File: src/rtl/counter_evtlog_pkg.sv
// Shared types and helpers for the game-counter event logger.
// Record width depends on COUNTER_EVTLOG_TS_EN (timestamp field present when defined).
package counter_evtlog_pkg;

  typedef enum logic [1:0] {
    EVT_INIT = 2'b00,
    EVT_WIN  = 2'b01,
    EVT_LOSE = 2'b10,
    EVT_OVER = 2'b11
  } evt_code_e;

  typedef enum logic [1:0] {
    ST_IDLE = 2'b00,
    ST_PLAY = 2'b01,
    ST_OVER = 2'b10
  } log_state_e;

  // Record width: {code, who} plus the timestamp field when it is built.
  function automatic int evt_w(input int ts_width);
    int w;
    w = ts_width + 4;
`ifndef COUNTER_EVTLOG_TS_EN
    w = 4;
`endif
    return w;
  endfunction

endpackage

File: src/rtl/evt_fifo.sv
// Single-clock synchronous FIFO. The head entry is read straight from the
// storage registers, so a push is visible one cycle after its edge and there
// is no same-cycle bypass. A push into a full FIFO is accepted only when a
// pop happens on the same edge; otherwise it is discarded (caller flags it).
module evt_fifo #(
  parameter int WIDTH = 4,
  parameter int DEPTH = 8,
  localparam int AW = $clog2(DEPTH),
  localparam int CW = AW + 1
) (
  input  logic             clk,
  input  logic             rst_l,
  input  logic             push_i,
  input  logic [WIDTH-1:0] data_i,
  input  logic             pop_i,
  output logic [WIDTH-1:0] head_o,
  output logic [CW-1:0]    count_o,
  output logic             full_o,
  output logic             empty_o
);

  localparam logic [CW-1:0] FULL_CNT = CW'(DEPTH);

  logic [WIDTH-1:0] mem_q [DEPTH];
  logic [AW-1:0]    wr_ptr_q, wr_ptr_d;
  logic [AW-1:0]    rd_ptr_q, rd_ptr_d;
  logic [CW-1:0]    count_q, count_d;
  logic             do_push, do_pop;

  assign full_o  = (count_q == FULL_CNT);
  assign empty_o = (count_q == '0);
  assign do_pop  = pop_i && !empty_o;
  assign do_push = push_i && (!full_o || do_pop);
  assign head_o  = mem_q[rd_ptr_q];
  assign count_o = count_q;

  // Pointer and occupancy next-state.
  always_comb begin
    wr_ptr_d = wr_ptr_q;
    rd_ptr_d = rd_ptr_q;
    count_d  = count_q;
    if (do_push) wr_ptr_d = wr_ptr_q + 1'b1;
    if (do_pop)  rd_ptr_d = rd_ptr_q + 1'b1;
    case ({do_push, do_pop})
      2'b10:   count_d = count_q + 1'b1;
      2'b01:   count_d = count_q - 1'b1;
      default: count_d = count_q;
    endcase
  end

  // Pointer/occupancy registers; reset empties the FIFO.
  always_ff @(posedge clk) begin
    if (rst_l) begin
      wr_ptr_q <= '0;
      rd_ptr_q <= '0;
      count_q  <= '0;
    end else begin
      wr_ptr_q <= wr_ptr_d;
      rd_ptr_q <= rd_ptr_d;
      count_q  <= count_d;
    end
  end

  // Storage array; contents need no reset because occupancy gates the head.
  always_ff @(posedge clk) begin
    if (do_push) mem_q[wr_ptr_q] <= data_i;
  end

endmodule

File: src/rtl/counter_event_logger.sv
// Event logger for the up/down game counter: turns INIT/WINNER/LOSER/GAMEOVER
// into records, queues them and keeps running totals.
// Macro COUNTER_EVTLOG_TS_EN adds a timestamp (cycles since last INIT) to each record.
//
// Output handshake: evt_valid high means evt_data holds the oldest record; a
// record is consumed on each rising edge where evt_valid && evt_ready, and
// evt_data stays unchanged while evt_valid && !evt_ready.
module counter_event_logger
  import counter_evtlog_pkg::*;
#(
  parameter int COUNTER_SIZE = 4,
  parameter int FIFO_DEPTH   = 8,
  parameter int TS_WIDTH     = 16,
  localparam int EVT_W = evt_w(TS_WIDTH),
  localparam int CNT_W = $clog2(FIFO_DEPTH) + 1
) (
  input  logic                    clk,
  input  logic                    rst_l,
  input  logic                    INIT,
  input  logic                    WINNER,
  input  logic                    LOSER,
  input  logic                    GAMEOVER,
  input  logic [1:0]              WHO,
  output logic                    evt_valid,
  input  logic                    evt_ready,
  output logic [EVT_W-1:0]        evt_data,
  output logic [COUNTER_SIZE-1:0] win_total,
  output logic [COUNTER_SIZE-1:0] lose_total,
  output logic [7:0]              games_done,
  output logic [CNT_W-1:0]        fifo_count,
  output logic                    overflow,
  output logic                    proto_err,
  output log_state_e              state_o
);

  log_state_e              state_q, state_d;
  logic                    gameover_q;
  logic [COUNTER_SIZE-1:0] win_q, win_d;
  logic [COUNTER_SIZE-1:0] lose_q, lose_d;
  logic [7:0]              games_q, games_d;
  logic                    ovf_q, perr_q;

  logic                    in_play, ev_over, ev_init, ev_win, ev_lose;
  logic                    push;
  evt_code_e               code;
  logic [1:0]              who;
  logic [EVT_W-1:0]        push_data;
  logic                    fifo_full, fifo_empty, pop;

  assign in_play = (state_q == ST_PLAY);
  assign ev_over = in_play && GAMEOVER && !gameover_q;
  assign ev_init = INIT;
  assign ev_win  = in_play && WINNER;
  assign ev_lose = in_play && LOSER;

  // Arbitration: one record per cycle, OVER > INIT > WIN > LOSE.
  always_comb begin
    push = 1'b1;
    code = EVT_INIT;
    who  = 2'b00;
    if (ev_over) begin
      code = EVT_OVER;
      who  = WHO;
    end else if (ev_init) begin
      code = EVT_INIT;
    end else if (ev_win) begin
      code = EVT_WIN;
    end else if (ev_lose) begin
      code = EVT_LOSE;
    end else begin
      push = 1'b0;
    end
  end

`ifdef COUNTER_EVTLOG_TS_EN
  logic [TS_WIDTH-1:0] ts_q, ts_d;
  logic [TS_WIDTH-1:0] rec_ts;

  // Timestamp: cleared by an INIT that wins arbitration, counts in PLAY, saturates.
  always_comb begin
    ts_d = ts_q;
    if (ev_init && !ev_over)                          ts_d = '0;
    else if (in_play && (ts_q != {TS_WIDTH{1'b1}}))   ts_d = ts_q + 1'b1;
  end

  // Timestamp register.
  always_ff @(posedge clk) begin
    if (rst_l) ts_q <= '0;
    else       ts_q <= ts_d;
  end

  assign rec_ts    = (code == EVT_INIT) ? '0 : ts_q;
  assign push_data = {code, who, rec_ts};
`else
  assign push_data = {code, who};
`endif

  assign evt_valid = !fifo_empty;
  assign pop       = evt_valid && evt_ready;

  evt_fifo #(
    .WIDTH (EVT_W),
    .DEPTH (FIFO_DEPTH)
  ) u_fifo (
    .clk     (clk),
    .rst_l   (rst_l),
    .push_i  (push),
    .data_i  (push_data),
    .pop_i   (pop),
    .head_o  (evt_data),
    .count_o (fifo_count),
    .full_o  (fifo_full),
    .empty_o (fifo_empty)
  );

  // FSM next-state: IDLE waits for INIT, PLAY ends on a GAMEOVER rise,
  // OVER restarts on INIT or retires to IDLE once the queue has drained.
  always_comb begin
    state_d = state_q;
    case (state_q)
      ST_IDLE: if (INIT) state_d = ST_PLAY;
      ST_PLAY: if (ev_over) state_d = ST_OVER;
      ST_OVER: begin
        if (INIT)            state_d = ST_PLAY;
        else if (fifo_empty) state_d = ST_IDLE;
      end
      default: state_d = ST_IDLE;
    endcase
  end

  // Totals next-state: counted on every observed event, saturating; a
  // simultaneous WINNER+LOSER counts as a win only.
  always_comb begin
    win_d   = win_q;
    lose_d  = lose_q;
    games_d = games_q;
    if (ev_win && (win_q != {COUNTER_SIZE{1'b1}}))              win_d   = win_q + 1'b1;
    if (ev_lose && !WINNER && (lose_q != {COUNTER_SIZE{1'b1}})) lose_d  = lose_q + 1'b1;
    if (ev_over && (games_q != 8'hFF))                          games_d = games_q + 1'b1;
  end

  // State, edge detector, totals and sticky error flags.
  always_ff @(posedge clk) begin
    if (rst_l) begin
      state_q    <= ST_IDLE;
      gameover_q <= 1'b0;
      win_q      <= '0;
      lose_q     <= '0;
      games_q    <= '0;
      ovf_q      <= 1'b0;
      perr_q     <= 1'b0;
    end else begin
      state_q    <= state_d;
      gameover_q <= GAMEOVER;
      win_q      <= win_d;
      lose_q     <= lose_d;
      games_q    <= games_d;
      if (push && fifo_full && !pop) ovf_q  <= 1'b1;
      if (in_play && WINNER && LOSER) perr_q <= 1'b1;
    end
  end

  assign win_total  = win_q;
  assign lose_total = lose_q;
  assign games_done = games_q;
  assign overflow   = ovf_q;
  assign proto_err  = perr_q;
  assign state_o    = state_q;

endmodule
File: config.mk
export PLATFORM = ihp-sg13g2
export DESIGN_NAME = counter_event_logger
export DESIGN_NICKNAME = d
export VERILOG_FILES = /design/src/rtl/counter_evtlog_pkg.sv /design/src/rtl/evt_fifo.sv /design/src/rtl/counter_event_logger.sv
export SDC_FILE = /design/constraint.sdc
export NUM_CORES = 1
export LEC_CHECK = 0
export BUFFER_PORTS_ARGS = -buffer_cell sg13g2_buf_2
export CAP_MARGIN = 20
export CORE_MARGIN = 20
export CORE_UTILIZATION = 44
export CTS_CLUSTER_DIAMETER = 30
export DETAILED_ROUTE_END_ITERATION = 8
export GPL_TIMING_DRIVEN = 1
export MAX_ROUTING_LAYER = Metal4
export PLACE_DENSITY = 0.67
export SYNTH_ARGS = -nofsm -noshare
export SYNTH_HDL_FRONTEND = slang
export SYNTH_SLANG_ARGS = --single-unit
export TNS_END_PERCENT = 5
File: constraint.sdc
create_clock -name clk -period 1.2 [get_ports clk]
set_clock_uncertainty 0.15 [all_clocks]
set_input_delay 0.12 -clock clk [delete_from_list [all_inputs] [get_ports clk]]
set_output_delay 0.12 -clock clk [all_outputs]
set_load 0.03 [all_outputs]
==> results.json <==
{
  "outcome": "complete, but fails checks",
  "violations": "fanout limit, setup timing",
  "die_y_um": 155,
  "min_from": "evt_ready",
  "fmax_mhz": 721,
  "ir_worst_vdd_uv": 7750,
  "drc": 0,
  "syn_inst": 281,
  "place.gp.congestion": 0.640,
  "drv_fanout": 1,
  "drive_above_1_share_pct": 20.9,
  "worstSetupStartpointType": "flop",
  "metal4_length_um": 161,
  "post-cts-setup-buffers": 0,
  "portBuffers": 37,
  "io_pins": 38,
  "drt-total-wl_mm": 10.4,
  "r2r-start": "state_o[1]$_SDFFE_PP0P_",
  "critPathMaxStageDelay_ps": 260,
  "slew_viol_final": 0,
  "die-area_um2": 23900,
  "initial_utilization_pct": 46.3,
  "core-area_um2": 12500,
  "grt_max_degree": 17,
  "path_clk_slew_ps": 30,
  "drt-metal2-wl_mm": 5.76,
  "tightest_slew_ps": 201,
  "dp_hpwl_mm": 7.69,
  "ys_types": 27,
  "arrival_ps": 1120,
  "setup_ws_ps": -188,
  "synth-seq-cells": 66,
  "max_cap_viol_count": 0,
  "final_common_cell": "tiehi",
  "hold_class": "in2reg",
  "die_w_um": 155,
  "drt_iter0_markers": 82,
  "clock-sinks": 66,
  "setup_viol": 39,
  "insertedDiodeCount": 0,
  "yosysSeqAreaShare_pct": 55.8,
  "overflow": 0,
  "grt_pass1_vias": 2603,
  "grt_antenna_before_repair": 0,
  "firstDrtPassIters": 4,
  "syn_area_per_cell_um2": 20.6,
  "yosys.area.top_type": "dfrbpq_1",
  "crit_slowest_cell": "mux4_1",
  "post-route-min-period_ps": 1390,
  "clk_path_buf_depth": 2,
  "critPathMaxFanout": 8,
  "power.density_nw_per_um2": 815,
  "yosysTopAreaCellShare_pct": 55.8,
  "crit_buf_inv": 2,
  "synth-warning-count": 1,
  "syn_area_um2": 5790,
  "synth.area.top_cells": "dfrbpq_1, mux2_1, mux4_1, nor2_1, nand3_1",
  "via_per_inst": 5.30,
  "cts-buffers-inserted": 17,
  "period_share_pct": 116,
  "vias": 2466,
  "worstPathRequired_ps": 930,
  "groute.usage.overall_pct": 8.66,
  "detail-route-antenna-nets": 0,
  "syn2layout_area_growth_pct": 32.8,
  "hold_viol_final": 0,
  "rows": 29,
  "cts_tree": "built",
  "nNetsFinal": 462,
  "route.metal3.wl_mm": 4.45,
  "cts_max_level": 4,
  "final_util_pct": 61.4,
  "wl_per_cell_um": 22.3,
  "grt_pass1_wl_mm": 16.7,
  "end_kind": "output port",
  "cp_top_family": "multiplexers",
  "root_buffer": "buf_4",
  "worstPathCellList": "buf_8, mux4_1, mux2_1, buf_4",
  "place_area_um2": 7000,
  "mostFrequentLayoutCells": "tiehi, dfrbpq_1, buf_2, mux2_1",
  "clk_latency_ps": 330,
  "taps": 0,
  "design_area_um2": 7690,
  "path_class": "reg2out",
  "grt_setup_unrepaired": "yes",
  "slew_headroom_pct": 92.0,
  "p_leak_uw": 0.342
}
worst paths after layout:
check / to / cells after the start / slack, ps
setup / recovery: evt_data[0] / 4 / -190
hold / removal: u_fifo.count_o[1]$_SDFFE_PP0P_ / 4 / 20
setup reg to reg: u_fifo.mem_q[6][3]$_DFFE_PP_ / 7 / -130
hold reg to reg: overflow$_SDFFE_PP0P_ / 2 / 140
Yosys cell counts (all sizes together):
| cell type | n |
|---|---|
| nor2 | 34 |
| dfrbpq | 66 |
| nand3 | 14 |
| or4 | 1 |
| o21ai | 4 |
| and3 | 1 |
| xor2 | 2 |
| nand2 | 12 |
| xnor2 | 8 |
| and4 | 4 |
| mux2 | 41 |
| nor2b | 8 |
| buf | 11 |
| nand2b | 2 |
| a221oi | 2 |
| or2 | 2 |
| nor3 | 11 |
| and2 | 8 |
| inv | 11 |
| mux4 | 8 |
| a21oi | 14 |
| a21o | 5 |
| nand4 | 3 |
| a22oi | 5 |
| tiehi | 1 |
| nor4 | 3 |
flip-flops by register name, summed over array words and instances (netlist names), named ones only:
register	count
overflow	1
win_total	4
gameover_q	1
u_fifo.rd_ptr_q	3
state_o	2
lose_total	4
u_fifo.count_o	4
proto_err	1
games_done	8
u_fifo.mem_q	32
u_fifo.wr_ptr_q	3
worst min-delay path, cell delays in order:
cell	delay (ps)
buf_2	90
nor2_1	40
a22oi_1	90
mux2_1	140
logic make-up after synthesis:
family          after synthesis  share of synthesized area [%]
simple gates                103                           15.6
flops                        66                           55.8
mux                          49                           18.1
compound gates               30                           5.45
buf+inv                      22                           2.41
xor+xnor                     10                           2.51
other cells                   1                          0.125
layer usage:
metal / part of all wire [%] / global-route usage (%)
Metal5: 0 / -
Metal2: 56 / 16.0
Metal4: 1.6 / 0
Metal3: 43 / 9.69
final cells by class:
cell class                 count  area, µm²
clock buffer                  17        392
clock inverter                14       76.2
fill                         661       4830
inverter                      11       59.9
multi-input combinational    192       2480
sequential                    66       3240
tie                           66        479
timing repair buffer          99        969
where the power goes:
part / internal (µW) / switching, µW / total (µW)
Sequential: 3340 / 111 / 3450
Combinational: 584 / 550 / 1130
Clock: 1040 / 651 / 1690
stage by stage:
stage               setup slack (ps)  TNS (ps)  power (µW)  hold slack, ps  instances
floorplan                       -198     -5080        4160            60.1        346
global placement               -93.8     -1560        4530             125        427
detailed placement              -104     -2010        4550             130        427
CTS                             -214     -2900        6290            19.0        465
global route                    -254     -5610        6530            12.7        465
finish                          -188     -2820        6270            23.9        465
repair_timing:
action	4_1_cts	5_1_grt
setup endpoints to repair	51	63
hold endpoints to repair	29	0
hold buffers	7	0
gates resized for setup	14	14
pin swaps	6	6
No activity file was read; power rests on OpenSTA's default activity.
